==> config.mk <==
export PLATFORM = ihp-sg13g2
export DESIGN_NAME = gpio_wb_irq_flat
export DESIGN_NICKNAME = d
export VERILOG_FILES = /design/src/rtl/gpio_wb_irq_if.sv /design/src/rtl/gpio_wb_irq.sv /design/src/flat_wrapper.sv
export SDC_FILE = /design/constraint.sdc
export NUM_CORES = 1
export LEC_CHECK = 0
export ABC_AREA = 0
export BUFFER_PORTS_ARGS = -buffer_cell sg13g2_buf_2
export CAP_MARGIN = 15
export CORE_UTILIZATION = 35
export DETAILED_ROUTE_END_ITERATION = 8
export PLACE_DENSITY = 0.62
export SKIP_CTS_REPAIR_TIMING = 1
export SYNTH_ARGS = -nofsm -noshare
export SYNTH_HDL_FRONTEND = slang
export SYNTH_SLANG_ARGS = --single-unit
export TNS_END_PERCENT = 100
==> constraint.sdc <==
create_clock -name clk_i -period 1.49 [get_ports clk_i]
set_clock_uncertainty 0.1 [all_clocks]
set_input_delay 0 -clock clk_i [delete_from_list [all_inputs] [get_ports clk_i]]
set_output_delay 0 -clock clk_i [all_outputs]
set_load 0.02 [all_outputs]
==> src/rtl/gpio_wb_irq_if.sv <==
// Wishbone classic bus bundle for the GPIO block.
// Member names are seen from the slave side: *_i flows master->slave and
// *_o flows slave->master.
//   adr_i/dat_i/we_i/sel_i/cyc_i/stb_i : request from master
//   dat_o/ack_o                        : response from slave
interface gpio_wb_irq_if;
  logic [31:0] adr_i;
  logic [31:0] dat_i;
  logic [31:0] dat_o;
  logic [3:0]  sel_i;
  logic        we_i;
  logic        cyc_i;
  logic        stb_i;
  logic        ack_o;

  modport master (output adr_i, dat_i, sel_i, we_i, cyc_i, stb_i,
                  input  dat_o, ack_o);
  modport slave  (input  adr_i, dat_i, sel_i, we_i, cyc_i, stb_i,
                  output dat_o, ack_o);
endinterface

==> src/rtl/gpio_wb_irq.sv <==
// Wishbone-slave GPIO port with per-pin direction, synchronised inputs and
// per-pin edge-detect interrupts (W1C status).
//   clk_i, rst_ni : clock, async active-low reset
//   wb            : Wishbone slave bundle (one-cycle ack, reads and writes)
//   gpio_i        : asynchronous pin inputs
//   gpio_o        : OUT register
//   gpio_oe_o     : DIR register, 1 = drive
//   irq_o         : registered OR of enabled pending status bits

// Per-pin input path: synchroniser, previous-value flop and event select.
//   pin_i  : raw pin
//   any_i  : both-edge mode, overrides rise_i
//   rise_i : 1 = rising edge, 0 = falling edge
//   s_o    : synchronised pin value
//   ev_o   : edge event this cycle
module gpio_wb_irq_pin #(
  parameter int SYNC_STAGES = 2
) (
  input  logic clk_i,
  input  logic rst_ni,
  input  logic pin_i,
  input  logic any_i,
  input  logic rise_i,
  output logic s_o,
  output logic ev_o
);
  logic [SYNC_STAGES-1:0] sync_q, sync_d;
  logic                   prev_q;
  logic                   rise, fall;

  assign sync_d = {sync_q[SYNC_STAGES-2:0], pin_i};

  always_ff @(posedge clk_i or negedge rst_ni) begin
    if (!rst_ni) begin
      sync_q <= '0;
      prev_q <= 1'b0;
    end else begin
      sync_q <= sync_d;
      prev_q <= sync_q[SYNC_STAGES-1];
    end
  end

  assign s_o  = sync_q[SYNC_STAGES-1];
  assign rise = s_o & ~prev_q;
  assign fall = ~s_o & prev_q;
  assign ev_o = any_i ? (rise | fall) : (rise_i ? rise : fall);
endmodule

module gpio_wb_irq #(
  parameter logic [31:0] BASE_ADDR   = 32'h0000_0400,
  parameter int          WIDTH       = 8,
  parameter int          SYNC_STAGES = 2
) (
  input  logic             clk_i,
  input  logic             rst_ni,
  gpio_wb_irq_if.slave     wb,
  input  logic [WIDTH-1:0] gpio_i,
  output logic [WIDTH-1:0] gpio_o,
  output logic [WIDTH-1:0] gpio_oe_o,
  output logic             irq_o
);
  localparam logic [29:0] OFF_OUT  = 30'd0;
  localparam logic [29:0] OFF_DIR  = 30'd1;
  localparam logic [29:0] OFF_IN   = 30'd2;
  localparam logic [29:0] OFF_IE   = 30'd3;
  localparam logic [29:0] OFF_IS   = 30'd4;
  localparam logic [29:0] OFF_RISE = 30'd5;
  localparam logic [29:0] OFF_ANY  = 30'd6;

  typedef enum logic {IDLE, ACK} state_e;

  state_e           state_q;
  logic             ack_q;
  logic [31:0]      dat_q;
  logic [WIDTH-1:0] out_q, dir_q, ie_q, is_q, rise_q, any_q;
  logic [WIDTH-1:0] out_d, dir_d, ie_d, is_d, rise_d, any_d;
  logic             irq_q;

  logic [WIDTH-1:0] pin_s, pin_ev;
  logic [29:0]      off;
  logic             req, wr;
  logic [31:0]      mask32, rdata;
  logic [WIDTH-1:0] wmask, wdat;

  gpio_wb_irq_pin #(.SYNC_STAGES(SYNC_STAGES)) u_pin [WIDTH-1:0] (
    .clk_i  (clk_i),
    .rst_ni (rst_ni),
    .pin_i  (gpio_i),
    .any_i  (any_q),
    .rise_i (rise_q),
    .s_o    (pin_s),
    .ev_o   (pin_ev)
  );

  // Word offset into the window; addresses below the base wrap to a huge
  // offset and fall into the unmapped default.
  assign off = wb.adr_i[31:2] - BASE_ADDR[31:2];
  assign req = (state_q == IDLE) & wb.cyc_i & wb.stb_i;
  assign wr  = req & wb.we_i;

  always_comb begin
    mask32 = '0;
    for (int b = 0; b < 32; b++) mask32[b] = wb.sel_i[b/8];
  end
  assign wmask = mask32[WIDTH-1:0];
  assign wdat  = wb.dat_i[WIDTH-1:0];

  always_comb begin
    out_d  = out_q;
    dir_d  = dir_q;
    ie_d   = ie_q;
    is_d   = is_q;
    rise_d = rise_q;
    any_d  = any_q;
    if (wr) begin
      case (off)
        OFF_OUT:  out_d  = (out_q  & ~wmask) | (wdat & wmask);
        OFF_DIR:  dir_d  = (dir_q  & ~wmask) | (wdat & wmask);
        OFF_IE:   ie_d   = (ie_q   & ~wmask) | (wdat & wmask);
        OFF_IS:   is_d   = is_q & ~(wdat & wmask);
        OFF_RISE: rise_d = (rise_q & ~wmask) | (wdat & wmask);
        OFF_ANY:  any_d  = (any_q  & ~wmask) | (wdat & wmask);
        default:  ;
      endcase
    end
    // OR-in events after the clear so a coincident event is not lost.
    is_d = is_d | pin_ev;
  end

  always_comb begin
    rdata = '0;
    case (off)
      OFF_OUT:  rdata[WIDTH-1:0] = out_q;
      OFF_DIR:  rdata[WIDTH-1:0] = dir_q;
      OFF_IN:   rdata[WIDTH-1:0] = pin_s;
      OFF_IE:   rdata[WIDTH-1:0] = ie_q;
      OFF_IS:   rdata[WIDTH-1:0] = is_q;
      OFF_RISE: rdata[WIDTH-1:0] = rise_q;
      OFF_ANY:  rdata[WIDTH-1:0] = any_q;
      default:  ;
    endcase
  end

  // Bus FSM: ACK always returns to IDLE, so a held strobe is not re-served.
  always_ff @(posedge clk_i or negedge rst_ni) begin
    if (!rst_ni) begin
      state_q <= IDLE;
      ack_q   <= 1'b0;
      dat_q   <= '0;
    end else begin
      case (state_q)
        IDLE: if (req) begin
          state_q <= ACK;
          ack_q   <= 1'b1;
          if (!wb.we_i) dat_q <= rdata;
        end
        ACK: begin
          state_q <= IDLE;
          ack_q   <= 1'b0;
        end
      endcase
    end
  end

  always_ff @(posedge clk_i or negedge rst_ni) begin
    if (!rst_ni) begin
      out_q  <= '0;
      dir_q  <= '0;
      ie_q   <= '0;
      is_q   <= '0;
      rise_q <= '0;
      any_q  <= '0;
      irq_q  <= 1'b0;
    end else begin
      out_q  <= out_d;
      dir_q  <= dir_d;
      ie_q   <= ie_d;
      is_q   <= is_d;
      rise_q <= rise_d;
      any_q  <= any_d;
      irq_q  <= |(is_q & ie_q);
    end
  end

  assign gpio_o    = out_q;
  assign gpio_oe_o = dir_q;
  assign irq_o     = irq_q;
  assign wb.dat_o  = dat_q;
  assign wb.ack_o  = ack_q;

  logic unused_bits;
  assign unused_bits = ^{wb.dat_i, wb.adr_i[1:0], mask32};
endmodule

==> src/flat_wrapper.sv <==
// flat-port wrapper written by rule: the top's interface ports become plain ports
module gpio_wb_irq_flat 
#(
  parameter logic [31:0] BASE_ADDR   = 32'h0000_0400,
  parameter int          WIDTH       = 8,
  parameter int          SYNC_STAGES = 2
)
  (clk_i, rst_ni, gpio_i, gpio_o, gpio_oe_o, irq_o, wb_adr_i, wb_dat_i, wb_sel_i, wb_we_i, wb_cyc_i, wb_stb_i, wb_dat_o, wb_ack_o);
  gpio_wb_irq_if wb_i ();
  input  logic clk_i;
  input  logic rst_ni;
  input  logic [WIDTH-1:0] gpio_i;
  output logic [WIDTH-1:0] gpio_o;
  output logic [WIDTH-1:0] gpio_oe_o;
  output logic irq_o;
  input wire logic [$bits(wb_i.adr_i)-1:0] wb_adr_i;
  input wire logic [$bits(wb_i.dat_i)-1:0] wb_dat_i;
  input wire logic [$bits(wb_i.sel_i)-1:0] wb_sel_i;
  input wire logic [$bits(wb_i.we_i)-1:0] wb_we_i;
  input wire logic [$bits(wb_i.cyc_i)-1:0] wb_cyc_i;
  input wire logic [$bits(wb_i.stb_i)-1:0] wb_stb_i;
  output wire logic [$bits(wb_i.dat_o)-1:0] wb_dat_o;
  output wire logic [$bits(wb_i.ack_o)-1:0] wb_ack_o;
  assign wb_i.adr_i = wb_adr_i;
  assign wb_i.dat_i = wb_dat_i;
  assign wb_i.sel_i = wb_sel_i;
  assign wb_i.we_i = wb_we_i;
  assign wb_i.cyc_i = wb_cyc_i;
  assign wb_i.stb_i = wb_stb_i;
  assign wb_dat_o = wb_i.dat_o;
  assign wb_ack_o = wb_i.ack_o;
  gpio_wb_irq #(.BASE_ADDR(BASE_ADDR), .WIDTH(WIDTH), .SYNC_STAGES(SYNC_STAGES)) u_core (.clk_i(clk_i), .rst_ni(rst_ni), .wb(wb_i), .gpio_i(gpio_i), .gpio_o(gpio_o), .gpio_oe_o(gpio_oe_o), .irq_o(irq_o));
endmodule
==> ihp-sg13g2_excerpts/config.mk <==
# Some lines of ihp-sg13g2/config.mk
# The design's config.mk overrides what is set with ?=.
export DONT_USE_CELLS += \
sg13g2_lgcp_1 \
sg13g2_sighold \
sg13g2_slgcp_1 \
sg13g2_dfrbp_2
export IO_PLACER_V ?= Metal2
export IO_PLACER_H ?= Metal3
export MIN_ROUTING_LAYER    ?= Metal2
export MAX_ROUTING_LAYER    ?= Metal5
==> ihp-sg13g2_excerpts/tech.lef <==
# Some lines of ihp-sg13g2/lef/sg13g2_tech.lef
LAYER Metal1
  TYPE ROUTING ;
  DIRECTION HORIZONTAL ;
  PITCH 0.42 ;
  WIDTH 0.16 ;
END Metal1
LAYER Metal2
  TYPE ROUTING ;
  DIRECTION VERTICAL ;
  PITCH 0.48 ;
  WIDTH 0.20 ;
END Metal2
LAYER Metal3
  TYPE ROUTING ;
  DIRECTION HORIZONTAL ;
  PITCH 0.42 ;
  WIDTH 0.20 ;
END Metal3
LAYER Metal4
  TYPE ROUTING ;
  DIRECTION VERTICAL ;
  PITCH 0.48 ;
  WIDTH 0.20 ;
END Metal4
LAYER Metal5
  TYPE ROUTING ;
  DIRECTION HORIZONTAL ;
  PITCH 0.42 ;
  WIDTH 0.20 ;
END Metal5
# Some lines of ihp-sg13g2/lef/sg13g2_stdcell.lef
SITE CoreSite
  CLASS CORE ;
  SIZE 0.48 BY 3.78 ;
END CoreSite
==> ihp-sg13g2_excerpts/setRC.tcl <==
# Some lines of ihp-sg13g2/setRC.tcl
# Resistance in kohm and capacitance in pF, per um of wire. Final timing uses extracted values instead.
set_layer_rc -layer Metal2 -resistance 2.53519E-03 -capacitance 1.69121E-04
set_layer_rc -layer Metal3 -resistance 1.54329E-03 -capacitance 1.82832E-04
set_layer_rc -layer Metal4 -resistance 6.31424E-04 -capacitance 1.66454E-04
set_layer_rc -layer Metal5 -resistance 6.84051E-04 -capacitance 8.57431E-05
set_wire_rc -signal -resistance 2.07259E-03 -capacitance 1.73072E-04
set_wire_rc -clock -resistance 2.48603E-03 -capacitance 1.44812E-04
==> ihp-sg13g2_excerpts/cells.lib <==
/* Parts of the Liberty data used for synthesis and timing (excerpt, values as in the source). It
   holds, for a selection of cell families, the type with the most total area after synthesis. It
   also covers part of the worst setup path after layout. Delay tables are given for some arcs of
   that path, cut to the rows and columns near its slews and loads. Where several tables fit an
   arc's edges, the slowest sets its delay; tables that set no delay on this path are left out.
   Other cells, attributes and tables are omitted. */
/* ihp-sg13g2/lib/sg13g2_stdcell_typ_1p20V_25C.lib */
library (sg13g2_stdcell_typ_1p20V_25C) {
  delay_model : table_lookup;
  capacitive_load_unit (1,pf);
  leakage_power_unit : "1pW";
  time_unit : "1ns";
  voltage_unit : "1V";
  nom_temperature : 25;
  nom_voltage : 1.2;
  operating_conditions (sg13g2_stdcell_typ_1p20V_25C) {
    process : 1;
    temperature : 25;
    voltage : 1.2;
  }
  lu_table_template (TIMING_DELAY_7x7ds1) {
    variable_1 : input_net_transition;
    variable_2 : total_output_net_capacitance;
  }
  cell (sg13g2_buf_1) {
    area : 7.2576;
    pin (X) {
      direction : "output";
      function : "A";
      timing () {
        related_pin : "A";
        timing_sense : positive_unate;
        timing_type : combinational;
        cell_rise (TIMING_DELAY_7x7ds1) {
          index_1 ("0.0966, 0.174");
          index_2 ("0.001, 0.0234, 0.039");
          values ( \
            "0.0829743, 0.149228, 0.192875", \
            "0.103788, 0.170779, 0.214343" \
          );
        }
      }
    }
    pin (A) {
      direction : "input";
      capacitance : 0.00226339;
    }
  }
  cell (sg13g2_buf_4) {
    area : 14.5152;
    pin (X) {
      direction : "output";
      function : "A";
      timing () {
        related_pin : "A";
        timing_sense : positive_unate;
        timing_type : combinational;
        cell_fall (TIMING_DELAY_7x7ds1) {
          index_1 ("0.0186, 0.0966");
          index_2 ("0.001, 0.0936");
          values ( \
            "0.0624446, 0.126646", \
            "0.0998451, 0.165055" \
          );
        }
      }
    }
    pin (A) {
      direction : "input";
      capacitance : 0.00370215;
    }
  }
  cell (sg13g2_dfrbpq_1) {
    area : 48.9888;
    cell_leakage_power : 510.516;
    pin (Q) {
      direction : "output";
      function : "IQ";
      timing () {
        related_pin : "CLK";
        timing_sense : non_unate;
        timing_type : rising_edge;
        cell_fall (TIMING_DELAY_7x7ds1) {
          index_1 ("0.0186, 0.0966, 0.174");
          index_2 ("0.001, 0.0234");
          values ( \
            "0.154285, 0.209118", \
            "0.191894, 0.246853", \
            "0.217177, 0.272107" \
          );
        }
      }
    }
    pin (CLK) {
      direction : "input";
      capacitance : 0.00276968;
    }
    pin (D) {
      direction : "input";
      capacitance : 0.00141962;
    }
    pin (RESET_B) {
      direction : "input";
      capacitance : 0.00508666;
    }
    ff (IQ,IQN) {
      clear : "RESET_B'";
      clocked_on : "CLK";
      next_state : "D";
    }
  }
  cell (sg13g2_mux2_1) {
    area : 18.144;
    cell_leakage_power : 246.339;
    pin (X) {
      direction : "output";
      function : "(!S*A0)+(S*A1)";
      timing () {
        related_pin : "S";
        timing_sense : negative_unate;
        timing_type : combinational;
        when : "(A0 * !A1)";
        cell_fall (TIMING_DELAY_7x7ds1) {
          index_1 ("0.0186, 0.0966, 0.174");
          index_2 ("0.001, 0.0234, 0.039");
          values ( \
            "0.138607, 0.204684, 0.240811", \
            "0.171992, 0.237997, 0.274246", \
            "0.193266, 0.259153, 0.295551" \
          );
        }
      }
    }
    pin (A0) {
      direction : "input";
      capacitance : 0.00278055;
    }
    pin (A1) {
      direction : "input";
      capacitance : 0.00288461;
    }
    pin (S) {
      direction : "input";
      capacitance : 0.00505031;
    }
  }
  cell (sg13g2_nand3b_1) {
    area : 12.7008;
    pin (Y) {
      direction : "output";
      function : "!(!A_N*B*C)";
      timing () {
        related_pin : "A_N";
        timing_sense : positive_unate;
        timing_type : combinational;
        cell_fall (TIMING_DELAY_7x7ds1) {
          index_1 ("0.0186, 0.0966, 0.174");
          index_2 ("0.001, 0.0234");
          values ( \
            "0.0761481, 0.214057", \
            "0.107709, 0.245637", \
            "0.127132, 0.265134" \
          );
        }
      }
    }
    pin (A_N) {
      direction : "input";
      capacitance : 0.00222256;
    }
    pin (B) {
      direction : "input";
      capacitance : 0.00297309;
    }
    pin (C) {
      direction : "input";
      capacitance : 0.00298984;
    }
  }
  cell (sg13g2_nor4_2) {
    area : 21.7728;
    pin (Y) {
      direction : "output";
      function : "!(A+B+C+D)";
      timing () {
        related_pin : "D";
        timing_sense : negative_unate;
        timing_type : combinational;
        cell_rise (TIMING_DELAY_7x7ds1) {
          index_1 ("0.0186, 0.0966, 0.174");
          index_2 ("0.001, 0.0468, 0.078");
          values ( \
            "0.0622659, 0.339914, 0.524625", \
            "0.0865372, 0.365531, 0.550956", \
            "0.10441, 0.392836, 0.578081" \
          );
        }
      }
    }
    pin (A) {
      direction : "input";
      capacitance : 0.00575888;
    }
    pin (B) {
      direction : "input";
      capacitance : 0.00571716;
    }
    pin (C) {
      direction : "input";
      capacitance : 0.00567206;
    }
    pin (D) {
      direction : "input";
      capacitance : 0.00553397;
    }
  }
  cell (sg13g2_or4_1) {
    area : 14.5152;
    pin (X) {
      direction : "output";
      function : "(A+B+C+D)";
      timing () {
        related_pin : "B";
        timing_sense : positive_unate;
        timing_type : combinational;
        cell_fall (TIMING_DELAY_7x7ds1) {
          index_1 ("0.0186, 0.0966");
          index_2 ("0.001, 0.0234, 0.039");
          values ( \
            "0.181325, 0.268258, 0.309495", \
            "0.207851, 0.294941, 0.336359" \
          );
        }
      }
    }
    pin (A) {
      direction : "input";
      capacitance : 0.00258785;
    }
    pin (B) {
      direction : "input";
      capacitance : 0.00249715;
    }
    pin (C) {
      direction : "input";
      capacitance : 0.00246439;
    }
    pin (D) {
      direction : "input";
      capacitance : 0.00238229;
    }
  }
  cell (sg13g2_xor2_1) {
    area : 14.5152;
    cell_leakage_power : 184.817;
    pin (X) {
      direction : "output";
      function : "(A^B)";
    }
    pin (A) {
      direction : "input";
      capacitance : 0.00574527;
    }
    pin (B) {
      direction : "input";
      capacitance : 0.00513561;
    }
  }
}
== Word level (Yosys, flattened, before mapping) ==
Index checks and enable logic that the tools add are counted.

* Reductions and logical operators: 8
* Eq/ne operators: 7
* Bitwise logic cells: 61
* Muxes and demuxes: 23
* Add/sub/neg operators: 1

{| class="wikitable"
|+ Operators by type and width
! kind !! count
|-
| equality test 30 x 3 -> 1 bit (second input constant) || 3
|-
| AND 8 bit || 8
|-
| equality test 30 x 2 -> 1 bit (second input constant) || 2
|-
| one-hot mux 8 bit (7 select lines) || 1
|-
| OR 8 bit || 6
|-
| equality test 30 x 1 -> 1 bit (second input constant) || 1
|-
| logical NOT 30 bit || 1
|-
| subtractor 30 x 9 -> 30 bit (second input constant) || 1
|-
| AND 1 bit || 19
|-
| two-way mux 1 bit || 18
|-
| inverter 1 bit || 18
|-
| two-way mux 8 bit || 2
|-
| inverter 8 bit || 2
|-
| AND reduction 2 bit || 5
|-
| OR 1 bit || 8
|-
| OR reduction 8 bit || 1
|-
| one-hot mux 1 bit (2 select lines) || 2
|-
| AND reduction 3 bit || 1
|-
| != test 2 x 1 -> 1 bit (second input constant) || 1
|}

* Bits of input ports: 81
* Logic and storage cells: 126
* Output and inout bits: 50
* Bits in registers: 83

== Depth between registers and ports, before layout ==
* Depth after elaboration: 6
* Gate-level depth with buffers: 6

== Cells and area by module ==
From an unflattened synthesis, not the netlist that was laid out.

* Cells, all modules: 327
* Area, all modules: 6925.0 sq um

{| class="wikitable"
|+ Modules (own cells, without submodules)
! module !! area each (sq um) !! cells each !! times used
|-
| gpio_wb_irq || 5400.9 || 271 || 1
|-
| gpio_wb_irq_pin || 190.5 || 7 || 8
|}

== Worst setup path before layout ==
No wires, ideal clock.

* Path type: register to register
* From: register u_core.state_q
* To: register u_core.dir_q[1] (netlist: u_core.gpio_oe_o[1])
* Setup time: 0.122 ns
* Arrival time: 1.107 ns
* Cell stages (with the launch flop): 6
* Buffers on the path: 1
* Slack: 0.161 ns
* Data required time: 1.268 ns
* Clock period less this slack: 1.329 ns
* Path through: dfrbpq_1 > nand3b_1 > buf_2 > or4_1 > nor4_2 > mux2_1

* Longest elaborated chain between the ends: 5

{| class="wikitable"
|+ Ends and longest elaborated chain
! item !! line !! text
|-
| start, declared || gpio_wb_irq.sv:72 || <nowiki>state_e state_q;</nowiki>
|-
| start signal, assigned || gpio_wb_irq.sv:147 || <nowiki>state_q <= IDLE;</nowiki>
|-
| start signal, assigned || gpio_wb_irq.sv:153 || <nowiki>state_q <= ACK;</nowiki>
|-
| start signal, assigned || gpio_wb_irq.sv:158 || <nowiki>state_q <= IDLE;</nowiki>
|-
| inverter 1 bit || gpio_wb_irq.sv:98 || <nowiki>assign req = (state_q == IDLE) & wb.cyc_i & wb.stb_i;</nowiki>
|-
| AND 1 bit (2 in a row) || gpio_wb_irq.sv:98 ||
|-
| AND 1 bit || gpio_wb_irq.sv:99 || <nowiki>assign wr = req & wb.we_i;</nowiki>
|-
| AND reduction 2 bit (no source line) || - ||
|-
| end signal, assigned || gpio_wb_irq.sv:176 || <nowiki>dir_q <= dir_d;</nowiki>
|-
| end, declared || gpio_wb_irq.sv:75 || <nowiki>logic [WIDTH-1:0] out_q, dir_q, ie_q, is_q, rise_q, any_q;</nowiki>
|}

Every way passes these cells.
A chain may end at the register's enable or synchronous reset.

== Worst setup path after layout ==
* From: register u_core.state_q
* To: register u_core.out_q[3] (netlist: u_core.gpio_o[3])

* Longest elaborated chain between the ends: 5

{| class="wikitable"
|+ Ends and longest elaborated chain
! item !! line !! text
|-
| inverter 1 bit || gpio_wb_irq.sv:98 ||
|-
| AND 1 bit (2 in a row) || gpio_wb_irq.sv:98 ||
|-
| AND 1 bit || gpio_wb_irq.sv:99 ||
|-
| AND reduction 2 bit (no source line) || - ||
|-
| end signal, assigned || gpio_wb_irq.sv:175 || <nowiki>out_q <= out_d;</nowiki>
|-
| end, declared || gpio_wb_irq.sv:75 ||
|}

Every way passes these cells.

== Cells and area after synthesis, for the excerpt's cell types ==
{| class="wikitable"
|+ Instances and area
! library cell !! count !! total area (sq um)
|-
| dfrbpq_1 || 83 || 4066.1
|-
| mux2_1 || 56 || 1016.1
|-
| xor2_1 || 16 || 232.2
|-
| nor4_2 || 10 || 217.7
|-
| buf_1 || 29 || 210.5
|-
| or4_1 || 6 || 87.1
|-
| buf_4 || 2 || 29.0
|-
| nand3b_1 || 1 || 12.7
|-
| types not in the excerpt (24) || 116 || 1205.9
|-
| total || 319 || 7077.3
|}

== Slew, load and delay along the final worst setup path ==
With extracted wires. A load is pins plus wire; the timer also models wire resistance, so a delay can differ from the table's value at that load.

* Path type: register to register
* Launch clock arrival: 0.2931 ns

{| class="wikitable"
|+ Arcs
! library cell !! timing arc !! edges !! input wire delay (ns) !! input slew (ns) !! fanout !! load (pF) !! cell delay (ns)
|-
| dfrbpq_1 || CLK -> Q || rise -> fall || 0.0000 || 0.0279 || 2 || 0.0070 || 0.1735
|-
| nand3b_1 || A_N -> Y || fall -> fall || 0.0000 || 0.0307 || 1 || 0.0044 || 0.1023
|-
| buf_4 || A -> X || fall -> fall || 0.0000 || 0.0626 || 7 || 0.0269 || 0.1015
|-
| or4_1 || B -> X || fall -> fall || 0.0005 || 0.0352 || 1 || 0.0068 || 0.2094
|-
| nor4_2 || D -> Y || fall -> rise || 0.0001 || 0.0522 || 2 || 0.0121 || 0.1403
|-
| buf_1 || A -> X || rise -> rise || 0.0002 || 0.1675 || 4 || 0.0374 || 0.2074
|-
| mux2_1 || S -> X || rise -> fall || 0.0012 || 0.1580 || 1 || 0.0035 || 0.1961
|}

* Arrival time: 1.4255 ns
* Data required time: 1.5649 ns
* Slack: 0.1394 ns

==> metrics.txt <==
status complete, but fails checks; failing checks fanout limit; Iteration-0 DRC Markers 141; Power, Total 0.005642 W; Area contributors post-synth dfrbpq_1 (57%), mux2_1 (14%), xor2_1 (3.3%), mux4_1 (3.2%), nor4_2 (3.1%); Period minus WS final 1.351 ns; global route hottest layer Metal2; r2r endpoint u_core.gpio_o[3]; Leak 733.2 nW; clk sinks 83; pin count of the biggest net entering global routing 17; RSZ-0062 raised after global routing no; crit-path leading delay family simple AND/OR/NAND/NOR gates; Hold Crit Class in -> reg; worst endpoint required time 1.56 ns; hpwl dp 10840 um; power density over cell area 620.6 nW/um2; startpoint types register; Routed WL per cell 29.88 um; via-per-instance ratio 5.816; Synth top cells by count dfrbpq_1 (83), mux2_1 (56), buf_1 (29); Crit-path slowest cell or4_1; f_max 740.4 MHz; Initial Util 35.74%; fill count 1136; Metal4 Usage GRT 0%; DR vias 2745; later-pin clock latency in the skew report 0.29 ns; leading area contributor after synthesis dfrbpq_1; post-synthesis cell area 7078 um2; wire length on Metal3 6310 um; final slew viol count 0; Hold Path Origin wb_adr_i[3]; CTS H-tree lvls 4; Placer Congestion 0.4803; Pre-antenna DRT Iters 4; most numerous cell in the Yosys netlist dfrbpq_1; Die Area 31400 um2; initial antenna violation count 0; Metal4 routed WL 37 um; Synth top area share 57.45%; first-pass GRT wire length 21120 um; synthesis-to-layout area growth 28.43%; DRT Metal2 WL 7753 um; post-route ant nets 0; Peak VDD IR 9.051 mV; period utilization 90.65%; Critical Path End Type register; WP buf/inv 2; setup TNS 0 ns; Rows 37; clk slew on worst S/H paths 0.03 ns; Cells on Worst Hold Path 5; R2R Path Start u_core.state_q; GR Util Metal3 9.853%; Die Width 177.2 um; WP data arrival 1.43 ns; Worst Reg-to-Reg Cells 6; Final setup viols 0; n_taps 0; Num CTS Buffers 17; chip height 177.2 um; # DRC 0; global-route total usage across every layer 6.225%; Gate Count Post-Synth 319; ANT cells 0; Synth Flop Type dfrbpq_1; num ports 131; vias in the first global route 2919; Layout Nets 542; Post-Route WL 14100 um; core area 19800 um2; register area share after synthesis 57.45%; WHS Endpoint u_core.wb.dat_o[1]; Final Hold Vio Count 0; Post-Synthesis Mean Instance Area 22.19 um2; slowest stage delay, CP 0.21 ns; WS Path Type reg -> reg; Congestion Overflow GR 0; #FFs+latches synth 83; crit-path max FO 7; Yosys cell types 32; CTS tree done; CTS Buffer Depth 2; number of max-fanout violations in the final report 1; register-to-register setup slack 0.14 ns; relative max-transition margin 90.64%; number of max-cap violations 0; critical-path cell list nand3b_1, buf_4, or4_1, nor4_2, buf_1, mux2_1; Metal2 usage 15.66%; Worst Max-Slew Pin Slew 0.2346 ns; ratio of cells with drive above 1 in the final layout 24.58%; root buf cell buf_8; IO Port Bufs 77; Ys Warns 1
## cells by family (layout without fill, tap and decap cells)
group | count (synthesis) | count (layout) | share of synthesized area (%)
DFF | 83 | 83 | 57.45
muxes | 62 | 62 | 17.59
and+or+nand+nor | 61 | 61 | 9.998
buffers and inverters | 55 | 185 | 5.614
AOI/OAI and AO/OA | 41 | 41 | 5.964
xor gates and xnor gates | 16 | 16 | 3.282
other | 1 | 24 | 0.1025
## layout by cell type (no fill, tap or decap)
cell type,instances
a221oi_1,2
buf_4,1
nand3_1,1
nand3b_1,1
mux4_1,6
a22oi_1,18
nand2b_1,7
nor4_2,10
nand2_1,13
dfrbpq_1,83
tielo,24
buf_1,29
or4_1,6
a21oi_1,2
nor4_1,1
or4_2,1
buf_16,16
nand4_1,2
buf_2,85
and3_1,1
a21o_1,2
o21ai_1,17
dlygate4sd3_1,19
inv_1,33
nor3_1,2
inv_2,1
and2_1,9
nor2b_1,3
buf_8,1
or2_1,1
mux2_1,56
nor2_1,2
nand2_2,1
xor2_1,16
## sequential cells by signal (all words and copies together), names as in the netlist
name / cells
u_core.state_q: 1
u_core.gpio_oe_o: 8
u_core.ie_q: 8
u_core.wb.ack_o: 1
u_core.wb.dat_o: 8
u_core.gpio_o: 8
u_core.u_pin.prev_q: 8
u_core.irq_o: 1
u_core.is_q: 8
u_core.any_q: 8
u_core.u_pin.sync_q: 16
u_core.rise_q: 8
## stage by stage
step,utilization [%],setup WS [ns],instance area (um2),hold WS [ns],instances
CTS,44.25,0.02421,8764,-0.3233,452
global route,45.90,0.05728,9090,0.04268,472
floorplan,-,0.1608,7245,-0.06777,342
global placement,40.11,0.08919,7943,-0.009217,422
finish,45.90,0.1393,9090,0.02112,472
detailed placement,40.11,0.05797,7943,-0.008784,422
## worst max-delay path by stage
stage | from | endpoint | slack, ns | cells after the start
2_1_floorplan | u_core.state_q | u_core.gpio_oe_o[1] | 0.16 | 5
3_5_place_dp | u_core.state_q | u_core.gpio_o[6] | 0.06 | 5
6_report | u_core.state_q | u_core.gpio_o[3] | 0.14 | 6
4_1_cts | u_core.state_q | u_core.gpio_o[4] | 0.02 | 5
3_3_place_gp | u_core.state_q | u_core.gpio_o[0] | 0.09 | 5
5_1_grt | u_core.state_q | u_core.gpio_o[3] | 0.06 | 6
## routing by layer
layer   up-vias  share of wire [%]
Metal1     1461                  -
Metal2     1268                 55
Metal3       16                 45
Metal4        0               0.26
Metal5        -                  0
## layout make-up
class,instances,area [um2],area share [%]
sequential,83,4066,44.73
multi-input combinational,180,2607,28.68
timing repair buffer,134,1306,14.37
clock buffer,17,749.3,8.244
tie,24,174.2,1.916
inverter,21,116.1,1.277
clock inverter,13,70.76,0.7784
## where the power goes
group          total (W)  internal (W)  switching [W]
clock            0.00235       0.00163       0.000716
sequential       0.00301       0.00300      0.0000135
combinational   0.000283      0.000136       0.000146
total            0.00564       0.00477       0.000876
## worst min-delay path, cell delays in order
cell      delay (ns)
buf_2           0.09
nand2_1         0.04
a21oi_1         0.06
a221oi_1        0.13
o21ai_1         0.06
(Power assumes the default switching activity.)
